--- src/rtl/stream_mux_rr_pkg.sv ---
// Shared types and constants for the packet-aware stream multiplexer.
package stream_mux_rr_pkg;

  typedef enum logic {
    ST_IDLE   = 1'b0,
    ST_LOCKED = 1'b1
  } state_t;

  localparam logic MODE_SEL = 1'b0;
  localparam logic MODE_RR  = 1'b1;

endpackage

--- src/rtl/stream_mux_rr_if.sv ---
// Multi-channel input / single-channel output stream bundle with select controls.
interface stream_mux_rr_if #(
  parameter int WIDTH = 32,
  parameter int DEPTH = 16,
  parameter int SEL_W = $clog2(DEPTH)
);
  logic                              mode;
  logic [SEL_W-1:0]                  s;
  logic [DEPTH-1:0]                  in_valid;
  logic [DEPTH-1:0][WIDTH-1:0]       in_data;
  logic [DEPTH-1:0]                  in_last;
  logic [DEPTH-1:0]                  in_ready;
  logic                              out_valid;
  logic [WIDTH-1:0]                  out_data;
  logic                              out_last;
  logic [SEL_W-1:0]                  out_sel;
  logic                              out_ready;

  modport master (
    output mode, s, in_valid, in_data, in_last, out_ready,
    input  in_ready, out_valid, out_data, out_last, out_sel
  );

  modport slave (
    input  mode, s, in_valid, in_data, in_last, out_ready,
    output in_ready, out_valid, out_data, out_last, out_sel
  );
endinterface

--- src/rtl/stream_mux_rr_rr_pick.sv ---
// Combinational round-robin search: first requester strictly after ptr_i, wrapping.
module rr_pick #(
  parameter int DEPTH = 16,
  parameter int SEL_W = $clog2(DEPTH)
) (
  input  logic [DEPTH-1:0] req_i,
  input  logic [SEL_W-1:0] ptr_i,
  output logic [DEPTH-1:0] grant_o,
  output logic             found_o
);

  logic hit;

  always_comb begin
    grant_o = '0;
    hit     = 1'b0;
    // Upper half (above the pointer) has priority over the wrapped lower half.
    for (int k = 0; k < DEPTH; k++) begin
      if (!hit && (k > int'(ptr_i)) && req_i[k]) begin
        grant_o[k] = 1'b1;
        hit        = 1'b1;
      end
    end
    for (int k = 0; k < DEPTH; k++) begin
      if (!hit && (k <= int'(ptr_i)) && req_i[k]) begin
        grant_o[k] = 1'b1;
        hit        = 1'b1;
      end
    end
    found_o = hit;
  end

endmodule

--- src/rtl/stream_mux_rr.sv ---
// Packet-aware N:1 stream multiplexer with explicit-select and round-robin modes
// and a single registered output stage.
module stream_mux_rr
  import stream_mux_rr_pkg::*;
#(
  parameter int WIDTH = 32,
  parameter int DEPTH = 16,
  parameter int SEL_W = $clog2(DEPTH)
) (
  input  logic              clk,
  input  logic              rst,
  stream_mux_rr_if.slave    bus
);

  state_t             state_q, state_d;
  logic [SEL_W-1:0]   lock_ch_q, lock_ch_d;
  logic [SEL_W-1:0]   rr_ptr_q, rr_ptr_d;
  logic               out_valid_q, out_valid_d;
  logic [WIDTH-1:0]   out_data_q, out_data_d;
  logic               out_last_q, out_last_d;
  logic [SEL_W-1:0]   out_sel_q, out_sel_d;

  logic [DEPTH-1:0]   rr_grant;
  logic               rr_found;
  logic [SEL_W-1:0]   rr_idx;
  logic               sel_ok;
  logic               cand_vld;
  logic [SEL_W-1:0]   cand_ch;
  logic               cand_in_valid;
  logic [WIDTH-1:0]   cand_data;
  logic               cand_last;
  logic               can_load;
  logic               grant_en;
  logic               accept;

  rr_pick #(.DEPTH(DEPTH), .SEL_W(SEL_W)) u_rr_pick (
    .req_i   (bus.in_valid),
    .ptr_i   (rr_ptr_q),
    .grant_o (rr_grant),
    .found_o (rr_found)
  );

  // Candidate selection; out-of-range select values never match a channel.
  always_comb begin
    sel_ok = 1'b0;
    rr_idx = '0;
    for (int k = 0; k < DEPTH; k++) begin
      if (bus.s == SEL_W'(k)) sel_ok = bus.in_valid[k];
      if (rr_grant[k])        rr_idx = SEL_W'(k);
    end

    cand_vld = 1'b0;
    cand_ch  = '0;
    if (state_q == ST_LOCKED) begin
      cand_vld = 1'b1;
      cand_ch  = lock_ch_q;
    end else if (bus.mode == MODE_RR) begin
      cand_vld = rr_found;
      cand_ch  = rr_idx;
    end else begin
      cand_vld = sel_ok;
      cand_ch  = bus.s;
    end
  end

  always_comb begin
    can_load      = !out_valid_q || bus.out_ready;
    grant_en      = cand_vld && can_load && !rst;
    cand_in_valid = 1'b0;
    cand_data     = '0;
    cand_last     = 1'b0;
    bus.in_ready  = '0;
    for (int k = 0; k < DEPTH; k++) begin
      if (cand_ch == SEL_W'(k)) begin
        cand_in_valid   = bus.in_valid[k];
        cand_data       = bus.in_data[k];
        cand_last       = bus.in_last[k];
        bus.in_ready[k] = grant_en;
      end
    end
    accept = grant_en && cand_in_valid;
  end

  always_comb begin
    state_d     = state_q;
    lock_ch_d   = lock_ch_q;
    rr_ptr_d    = rr_ptr_q;
    out_valid_d = out_valid_q;
    out_data_d  = out_data_q;
    out_last_d  = out_last_q;
    out_sel_d   = out_sel_q;
    if (accept) begin
      out_valid_d = 1'b1;
      out_data_d  = cand_data;
      out_last_d  = cand_last;
      out_sel_d   = cand_ch;
      if (cand_last) begin
        state_d  = ST_IDLE;
        rr_ptr_d = cand_ch;
      end else begin
        state_d   = ST_LOCKED;
        lock_ch_d = cand_ch;
      end
    end else if (bus.out_ready) begin
      out_valid_d = 1'b0;
    end
  end

  always_ff @(posedge clk) begin
    if (rst) begin
      state_q     <= ST_IDLE;
      lock_ch_q   <= '0;
      rr_ptr_q    <= SEL_W'(DEPTH - 1);
      out_valid_q <= 1'b0;
      out_data_q  <= '0;
      out_last_q  <= 1'b0;
      out_sel_q   <= '0;
    end else begin
      state_q     <= state_d;
      lock_ch_q   <= lock_ch_d;
      rr_ptr_q    <= rr_ptr_d;
      out_valid_q <= out_valid_d;
      out_data_q  <= out_data_d;
      out_last_q  <= out_last_d;
      out_sel_q   <= out_sel_d;
    end
  end

  assign bus.out_valid = out_valid_q;
  assign bus.out_data  = out_data_q;
  assign bus.out_last  = out_last_q;
  assign bus.out_sel   = out_sel_q;

endmodule

--- src/flat_wrapper.sv ---
// flat-port wrapper written by rule: the top's interface ports become plain ports
module stream_mux_rr_flat import stream_mux_rr_pkg::*;
#(
  parameter int WIDTH = 32,
  parameter int DEPTH = 16,
  parameter int SEL_W = $clog2(DEPTH)
)
  (clk, rst, bus_mode, bus_s, bus_in_valid, bus_in_data, bus_in_last, bus_out_ready, bus_in_ready, bus_out_valid, bus_out_data, bus_out_last, bus_out_sel);
  stream_mux_rr_if #(.WIDTH(WIDTH), .DEPTH(DEPTH), .SEL_W(SEL_W)) bus_i ();
  input  logic clk;
  input  logic rst;
  input wire logic [$bits(bus_i.mode)-1:0] bus_mode;
  input wire logic [$bits(bus_i.s)-1:0] bus_s;
  input wire logic [$bits(bus_i.in_valid)-1:0] bus_in_valid;
  input wire logic [$bits(bus_i.in_data)-1:0] bus_in_data;
  input wire logic [$bits(bus_i.in_last)-1:0] bus_in_last;
  input wire logic [$bits(bus_i.out_ready)-1:0] bus_out_ready;
  output wire logic [$bits(bus_i.in_ready)-1:0] bus_in_ready;
  output wire logic [$bits(bus_i.out_valid)-1:0] bus_out_valid;
  output wire logic [$bits(bus_i.out_data)-1:0] bus_out_data;
  output wire logic [$bits(bus_i.out_last)-1:0] bus_out_last;
  output wire logic [$bits(bus_i.out_sel)-1:0] bus_out_sel;
  assign bus_i.mode = bus_mode;
  assign bus_i.s = bus_s;
  assign bus_i.in_valid = bus_in_valid;
  assign bus_i.in_data = bus_in_data;
  assign bus_i.in_last = bus_in_last;
  assign bus_i.out_ready = bus_out_ready;
  assign bus_in_ready = bus_i.in_ready;
  assign bus_out_valid = bus_i.out_valid;
  assign bus_out_data = bus_i.out_data;
  assign bus_out_last = bus_i.out_last;
  assign bus_out_sel = bus_i.out_sel;
  stream_mux_rr #(.WIDTH(WIDTH), .DEPTH(DEPTH), .SEL_W(SEL_W)) u_core (.clk(clk), .rst(rst), .bus(bus_i));
endmodule
--- config.mk ---
export PLATFORM = asap7
export DESIGN_NAME = stream_mux_rr_flat
export DESIGN_NICKNAME = d
export VERILOG_FILES = /design/src/rtl/stream_mux_rr_pkg.sv /design/src/rtl/stream_mux_rr_if.sv /design/src/rtl/stream_mux_rr_rr_pick.sv /design/src/rtl/stream_mux_rr.sv /design/src/flat_wrapper.sv
export SDC_FILE = /design/constraint.sdc
export NUM_CORES = 1
export LEC_CHECK = 0
export BUFFER_PORTS_ARGS = -buffer_cell BUFx2_ASAP7_75t_R
export CAP_MARGIN = 30
export CORE_AREA = 1 1 19.6 19.8
export CORNER = WC
export DETAILED_ROUTE_END_ITERATION = 8
export DIE_AREA = 0 0 20.6 20.8
export PLACE_DENSITY = 0.69
export SYNTH_ARGS = -nofsm -noshare
export SYNTH_HDL_FRONTEND = slang
export SYNTH_SLANG_ARGS = --single-unit
--- constraint.sdc ---
# times in ps, capacitances in fF
create_clock -name clk -period 1660 [get_ports clk]
set_input_delay 332 -clock clk [delete_from_list [all_inputs] [get_ports clk]]
set_output_delay 332 -clock clk [all_outputs]
set_load 5 [all_outputs]
==> impl_results.md, run 1 <==
- Crit-path max cell delay: 123 ps
- WHS Path Cells: 2
- R2R depth: 15
- DP Area: 153 um^2
- Nets@finish: 2,060
- Fin. Hold Viols: 0
- Pre-CTS WS: 184 ps
- Sw frac: 47.1%
- Worst Max-Slew Pin Slew: 234 ps
- Maximum clock insertion buffer count: 2
- Buf/Inv on CP: 2
- CP arrival: 1137 ps
- F_max: between 600 and 700 MHz
- Distinct cells, synth: 39
- Mapped Nets: 1,533
- Combinational Power Share: 90.0%
- Kind of critical path: in2out
- Peak supply drop: roughly 1.3 mV
- Layout Utilization: 44.7%
- Power per standard cell area: just over 4000 nW/um^2
- Yosys warnings: 1
- Crit Path Max Fanout: 23
- Postcts setup bufs: 0
- Detail Placement HPWL: 5130 um
- DR vias/cell: 8.72
- Vias in the first global route: 13,200
- Final WL: 6040 um
- Diodes inserted: 0
- CORE AREA: approximately 350 um^2
- Vias: 14,400
- Die area: between 400 and 500 um^2
- Commonest non-fill, non-tap cell in the layout: BUFx2
- Wire per inst: ~3.7 um
- Critical Path RT: 1328 ps
- Cts bufs inserted: 5
- Slowest CP cell: OA211x2
- Most frequent cells in the layout: BUFx2 (628), AO21x1 (124), OA21x2 (117)
- Root buf cell: BUFx4
- Cts repair resizes: 0
- TritonCTS clock tree: built
- WP depth: 11
- IO buf count: 605
- DRC: 0
- Global route total overflow: 0
- First DRT Iteration DRCs: around 470
- Slew HR: 26.8%
- Final worst slack: 191 ps
- Final worst path period share: 88.5%
- Global-route wire length before repair: 8350 um
- Area growth from synthesis to layout: 37.0%
- Netlist Area Pre-Place: 113 um^2
- Pleak: 2000 nW
- Clock-pin slew on the worst setup and hold paths: 43 ps
- Global-route usage over all layers: 16.2%
- Post-route antenna net violation count: 0
- Share of layout cells above drive strength 1: 62.8%
- Filler instances: 1,879
- Tmin final: 1469 ps
- Hold Path Class: reg2reg
- Status: finished, final reports clean
- Flop pwr share: 6.9%
- Fin cells: 1,647
- Cts hold-fix bufs: 0
- Psw: 0.297 mW
- Final max-slew violation count: 0
- I/O Pins: 606
- Final design area excluding fillers: around 150 um^2
- Crit. End Element: output port
- H-tree Lvls: 2
- Endpoints failing setup: 0
- Drt first pass iters: 5
- Hold slack: 115 ps
- Row cnt: 69
- Synth Flop Type: DFFHQNx1
- Die Height: 20.8 um
- Global placement routability congestion: 0.694
- Clock network power share: 3.0%
- Cell count after placement: 1,639
- Seq/Total Area, Yosys: 12.2%
- Cells after Synth: 981
- Syn avg cell area: 0.115 um^2
- Family with the most delay on the worst path: compound AO/OA/AOI/OAI gates
- Post-synthesis sequential element count: 47
- Initial Util: 32.6%
- Total Power: 0.631 mW
- Unrepaired setup endpoints after global routing: no
- Asr flop ratio synth: 0%
- Setup TNS: 0 ps
- MaxCap Viol Count: 0
- Die X: 20.6 um
- Internal power: ~0.33 mW
- Clock sinks: 47
- Largest net degree at the start of global routing: 41
- Worst Skew: 7.01 ps
- Type of origin of the critical path: input port
- Crit path cell chain: BUFx2, AO21x1, AOI221x1, AND4x1, AND4x1, AOI22x1, AND5x1, OA21x2, OA211x2, AND2x2, BUFx2
- Clock Latency Late Sink: 85 ps
-- flip-flops by register name, indices dropped and copies added, names as in the netlist --
signal and cells:
u_core.bus.out_data 32, u_core.bus.out_valid 1, u_core.lock_ch_q 4, u_core.rr_ptr_q 4
u_core.bus.out_last 1, u_core.bus.out_sel 4, u_core.state_q 1
-- metal layers --
metal / vias up / wire (um) / global-route usage, %
M4: 342 / 1180 / 10.1
M1: 5029 / - / -
M7: - / 0 / 0
M5: 4 / 525 / 8.67
M6: 0 / 0 / 0.0145
M2: 7229 / 1890 / 32.8
M3: 1754 / 2450 / 28.5
-- tightest hold or removal path, delay by kind of cell (launching register included) --
kind,cells,cell delay [ps]
DFF,1,77
buffers and inverters,1,16
AOI/OAI and AO/OA,1,47
-- synth_stat cells (2+ instances only) --
| master | number | area [um^2] |
|---|---|---|
| AND2x2 | 34 | 2.97 |
| AND3x1 | 28 | 2.45 |
| AND4x1 | 14 | 1.43 |
| AND5x1 | 3 | 0.350 |
| AO211x2 | 2 | 0.467 |
| AO21x1 | 124 | 10.8 |
| AO221x1 | 100 | 14.6 |
| AO222x2 | 66 | 11.5 |
| AO22x1 | 13 | 1.71 |
| AO31x2 | 5 | 1.17 |
| AO32x1 | 30 | 3.50 |
| AOI211x1 | 2 | 0.350 |
| AOI21x1 | 6 | 0.700 |
| AOI221x1 | 2 | 0.408 |
| AOI22x1 | 4 | 0.583 |
| BUFx12f | 2 | 0.525 |
| BUFx2 | 85 | 6.20 |
| BUFx3 | 8 | 0.700 |
| BUFx4f | 2 | 0.233 |
| BUFx6f | 13 | 1.90 |
| DFFHQNx1 | 47 | 13.7 |
| INVx1 | 64 | 2.80 |
| NAND2x1 | 28 | 2.45 |
| NOR2x1 | 17 | 1.49 |
| OA211x2 | 27 | 3.15 |
| OA21x2 | 117 | 11.9 |
| OA22x2 | 3 | 0.437 |
| OA31x2 | 8 | 1.75 |
| OAI21x1 | 11 | 1.28 |
| OR2x2 | 42 | 3.67 |
| OR3x1 | 54 | 4.72 |
| OR4x1 | 8 | 0.816 |
| OR5x1 | 6 | 0.700 |
-- power by group through the flow --
| stage | Combinational [mW] | Sequential [mW] | Clock (mW) |
|---|---|---|---|
| 2_1_floorplan | 0.468 | 0.0429 | 0 |
| 3_3_place_gp | 0.555 | 0.0449 | 0 |
| 3_5_place_dp | 0.557 | 0.0448 | 0 |
| 4_1_cts | 0.558 | 0.0436 | 0.0190 |
| 5_1_grt | 0.584 | 0.0440 | 0.0197 |
| 6_report | 0.568 | 0.0437 | 0.0190 |
-- final timing paths --
path	startpoint	endpoint	slack, ps
setup / recovery	bus_in_valid[2]	bus_in_ready[7]	191
hold / removal	u_core.bus.out_sel[0]	u_core.bus.out_sel[0]	115
setup reg to reg	u_core.rr_ptr_q[0]	u_core.lock_ch_q[0]	342
hold reg to reg	u_core.bus.out_sel[0]	u_core.bus.out_sel[0]	115
-- kinds of logic after synthesis --
logic type             after synthesis  synth area share [%]
buffers and inverters              174                  11.0
AND/OR/NAND/NOR                    238                  19.4
AO/OA/AOI/OAI                      522                  57.5
flip-flops                          47                  12.2
-- cell type report --
type,instances,area [um^2],share of cell area (%)
Sequential cell,47,13.7,8.89
Timing Repair Buffer,630,46.0,29.8
Tap cell,138,4.02,2.61
Clock buffer,7,1.06,0.690
Multi-Input combinational cell,760,86.5,56.1
Clock inverter,1,0.102,0.0662
Inverter,64,2.81,1.82
Power figures use the tool's default switching activity.
==> run 2, diff against run 1 <==
--- a/config.mk
+++ b/config.mk
@@ -5,13 +5,15 @@
 export SDC_FILE = /design/constraint.sdc
 export NUM_CORES = 1
 export LEC_CHECK = 0
+export ABC_AREA = 1
 export BUFFER_PORTS_ARGS = -buffer_cell BUFx2_ASAP7_75t_R
 export CAP_MARGIN = 30
-export CORE_AREA = 1 1 19.6 19.8
+export CORE_AREA = 1 1 20.6 20.8
 export CORNER = WC
 export DETAILED_ROUTE_END_ITERATION = 8
-export DIE_AREA = 0 0 20.6 20.8
-export PLACE_DENSITY = 0.69
+export DIE_AREA = 0 0 21.6 21.8
+export PLACE_DENSITY = 0.7
+export SLEW_MARGIN = 20
 export SYNTH_ARGS = -nofsm -noshare
 export SYNTH_HDL_FRONTEND = slang
 export SYNTH_SLANG_ARGS = --single-unit
==> run 2 against run 1 <==
Net effect: worst hold slack got worse by 37 ps; non-clock buffer count increased by 44; flip-flop and latch count unchanged; first-iteration DRC count decreased by 23%; final cell count increased by 20%; wire length increased by 3.3%; count of clock-buffer cells in the layout increased by 1; combinational power decreased by 52%; total power decreased by 47%; sequential power decreased by 5.9%; register-to-register slack got worse by 150 ps; largest cell class unchanged.
==> impl_results.md, run 2 <==
- Status: finished, final reports clean (unchanged)
- DR vias/cell: 7.80 (was 8.72)
- Post-route antenna net violation count: 0 (unchanged)
- Type of origin of the critical path: input port (unchanged)
- Die area: 471 um^2 (was 428 um^2)
- Count leader, synth: OAI21x1 (was AO21x1)
- Sw frac: 52.8% (was 47.1%)
- Combinational Power Share: 81.6% (was 90.0%)
- DP Area: 177 um^2 (was 153 um^2)
- Fin. Hold Viols: 0 (unchanged)
- Kind of critical path: in2out (unchanged)
- Vias: 15,400 (was 14,400)
- Largest net degree at the start of global routing: 52 (was 41)
- F_max: 612 MHz (was 681 MHz)
- Root buf cell: BUFx4 (unchanged)
- Nets@finish: 2,382 (was 2,060)
- Final worst path period share: 98.4% (was 88.5%)
- Synth Flop Type: DFFHQNx1 (unchanged)
- Initial Util: 34.5% (was 32.6%)
- Die X: 21.6 um (was 20.6 um)
- Max reg flops: 32 (unchanged)
- First DRT Iteration DRCs: 363 (was 472)
- Filler instances: 2,143 (was 1,879)
- Most frequent cells after synthesis: OAI21x1 (134), INVx1 (130), AO21x1 (118) (was AO21x1 (124), OA21x2 (117), AO221x1 (100))
- Netlist Area Pre-Place: 133 um^2 (was 113 um^2)
- Drt first pass iters: 4 (was 5)
- Share of layout cells above drive strength 1: 41.9% (was 62.8%)
- Pleak: 2250 nW (was 2000 nW)
- Top cells by area, synth: OAI21x1 (12%), DFFHQNx1 (10%), AO21x1 (7.8%) (was AO221x1 (13%), DFFHQNx1 (12%), OA21x2 (11%))
- I/O Pins: 606 (unchanged)
- Top-area cell type share of the netlist area: 11.8% (was 13.0%)
- Mapped Nets: 1,800 (was 1,533)
- Wire per inst: 3.16 um (was 3.67 um)
- Most frequent cells in the layout: BUFx2 (658), OAI21x1 (134), INVx1 (124) (was BUFx2 (628), AO21x1 (124), OA21x2 (117))
- Diodes inserted: 0 (unchanged)
- Tmin final: 1633 ps (was 1469 ps)
- Area growth from synthesis to layout: 36.5% (was 37.0%)
- Global-route usage over all layers: 15.3% (was 16.2%)
- Crit. End Element: output port (unchanged)
- Post-synthesis sequential element count: 47 (unchanged)
- Worst Max-Slew Pin Slew: 235 ps (was 234 ps)
- Worst Skew: 6.10 ps (was 7.01 ps)
- Power per standard cell area: 1840 nW/um^2 (was 4090 nW/um^2)
- Syn avg cell area: 0.106 um^2 (was 0.115 um^2)
- Cell count after placement: 1,946 (was 1,639)
- Synth area leader: OAI21x1 (was AO221x1)
- DRC: 0 (unchanged)
- Peak supply drop: 0.698 mV (was 1.32 mV)
- Die Height: 21.8 um (was 20.8 um)
- Global route total overflow: 0 (unchanged)
- Flop pwr share: 12.3% (was 6.9%)
- Crit Path Max Fanout: 10 (was 23)
- Seq/Total Area, Yosys: 10.3% (was 12.2%)
- Global-route wire length before repair: 8700 um (was 8350 um)
- Fin cells: 1,977 (was 1,647)
- Slew HR: 26.4% (was 26.8%)
- Asr flop ratio synth: 0% (unchanged)
- Clock sinks: 47 (unchanged)
- Clock Latency Late Sink: 84 ps (was 85 ps)
- Pre-CTS WS: -29.8 ps (was 184 ps)
- Critical Path RT: 1328 ps (about the same)
- Unrepaired setup endpoints after global routing: yes (was no)
- CORE AREA: 385 um^2 (was 345 um^2)
- Final max-slew violation count: 0 (unchanged)
- IO buf count: 605 (unchanged)
- TritonCTS clock tree: built (unchanged)
- Vias in the first global route: 14,400 (was 13,200)
- Row cnt: 73 (was 69)
- Final worst slack: 26.9 ps (was 191 ps)
- Cells after Synth: 1,248 (was 981)
- CP arrival: 1301 ps (was 1137 ps)
- Detail Placement HPWL: 5340 um (was 5130 um)
- Commonest non-fill, non-tap cell in the layout: BUFx2 (unchanged)
- Final design area excluding fillers: 181 um^2 (was 154 um^2)
- Global placement routability congestion: 0.661 (was 0.694)
- Maximum clock insertion buffer count: 2 (unchanged)
- Yosys warnings: 1 (unchanged)
- Clock-pin slew on the worst setup and hold paths: 43 ps (about the same)
- Final WL: 6240 um (was 6040 um)
- Psw: 0.176 mW (was 0.297 mW)
- Internal power: 0.155 mW (was 0.332 mW)
- Endpoints failing setup: 0 (unchanged)
- Setup TNS: 0 ps (unchanged)
- Clock network power share: 6.0% (was 3.0%)
- Distinct cells, synth: 33 (was 39)
- Layout Utilization: 47.1% (was 44.7%)
- MaxCap Viol Count: 0 (unchanged)
- H-tree Lvls: 2 (unchanged)
- Hold Path Class: reg2reg (unchanged)
- Cts bufs inserted: 5 (unchanged)
[run 2: cells by family (layout without fill, tap and decap cells)]
kind of cell,Yosys count,after routing,share of synthesized area (%)
AOI/OAI and AO/OA,435,435,38.6
buffers and inverters,234,817,10.3
DFF,47,47,10.3
and+or+nand+nor,532,532,40.8
[run 2: critical path: stages]
cell and delay [ps]:
BUFx2 40, AND2x4 40, INVx1 15, AOI21x1 25
NOR3x1 39, NAND3x2 46, NOR3x2 36, NAND3x2 31
NOR3x1 29, NAND3x1 37, NOR3x1 37, NAND3x1 34
NOR3x1 35, NAND3x1 39, NOR3x1 30, NAND3x1 47
BUFx2 41, AOI21x1 20, NOR2x1 33, NAND2x1 22
NOR2x1 20, NAND2x1 17, AOI21x1 45, NOR2x2 38
AND2x2 46, INVx3 38, NOR2x1 31, BUFx2 47
[run 2: area by class of cell]
class                           instances  area (um^2)  area share, %
Sequential cell                        47         13.7           7.55
Clock buffer                            8         1.22          0.675
Multi-Input combinational cell        967          106           58.5
Timing Repair Buffer                  674         50.0           27.6
Inverter                              135         6.11           3.37
Tap cell                              146         4.26           2.35
[run 2: power by group through the flow]
stage | logic (mW) | registers, mW | clock network (mW)
2_1_floorplan | 0.205 | 0.0410 | 0
3_3_place_gp | 0.263 | 0.0423 | 0
3_5_place_dp | 0.264 | 0.0424 | 0
4_1_cts | 0.265 | 0.0411 | 0.0203
5_1_grt | 0.283 | 0.0414 | 0.0211
6_report | 0.273 | 0.0411 | 0.0202
[run 2: final timing paths]
check / from / end / slack [ps] / depth (start not counted)
worst max-delay path: bus_in_valid[2] / bus_in_ready[12] / 27 / 28
worst min register to register: u_core.bus.out_data[15] / u_core.bus.out_data[15] / 78 / 1
worst max register to register: u_core.rr_ptr_q[1] / u_core.bus.out_sel[0] / 189 / 35
worst min-delay path: u_core.bus.out_data[15] / u_core.bus.out_data[15] / 78 / 1
[run 2: timing repair]
action | 4_1_cts | 5_1_grt
hold buffers | 0 | 0
pin swaps | 0 | 10
setup endpoints to repair | 2 | 16
setup buffers | 0 | 19
gates resized for setup | 2 | 12
[run 2: metal layers]
| metal | global-route usage [%] | vias up | wire [um] |
|---|---|---|---|
| M6 | 0 | 6 | 0 |
| M3 | 29.5 | 1631 | 2820 |
| M4 | 9.59 | 431 | 1110 |
| M1 | - | 5606 | - |
| M7 | 0 | - | 0 |
| M2 | 29.1 | 7730 | 1760 |
| M5 | 7.26 | 8 | 542 |
[run 2: stage by stage]
stage | power, mW | hold WS (ps)
floorplan | 0.246 | 75.6
global placement | 0.305 | 78.0
detailed placement | 0.307 | 78.7
CTS | 0.326 | 78.8
global route | 0.346 | 81.5
finish | 0.334 | 78.1
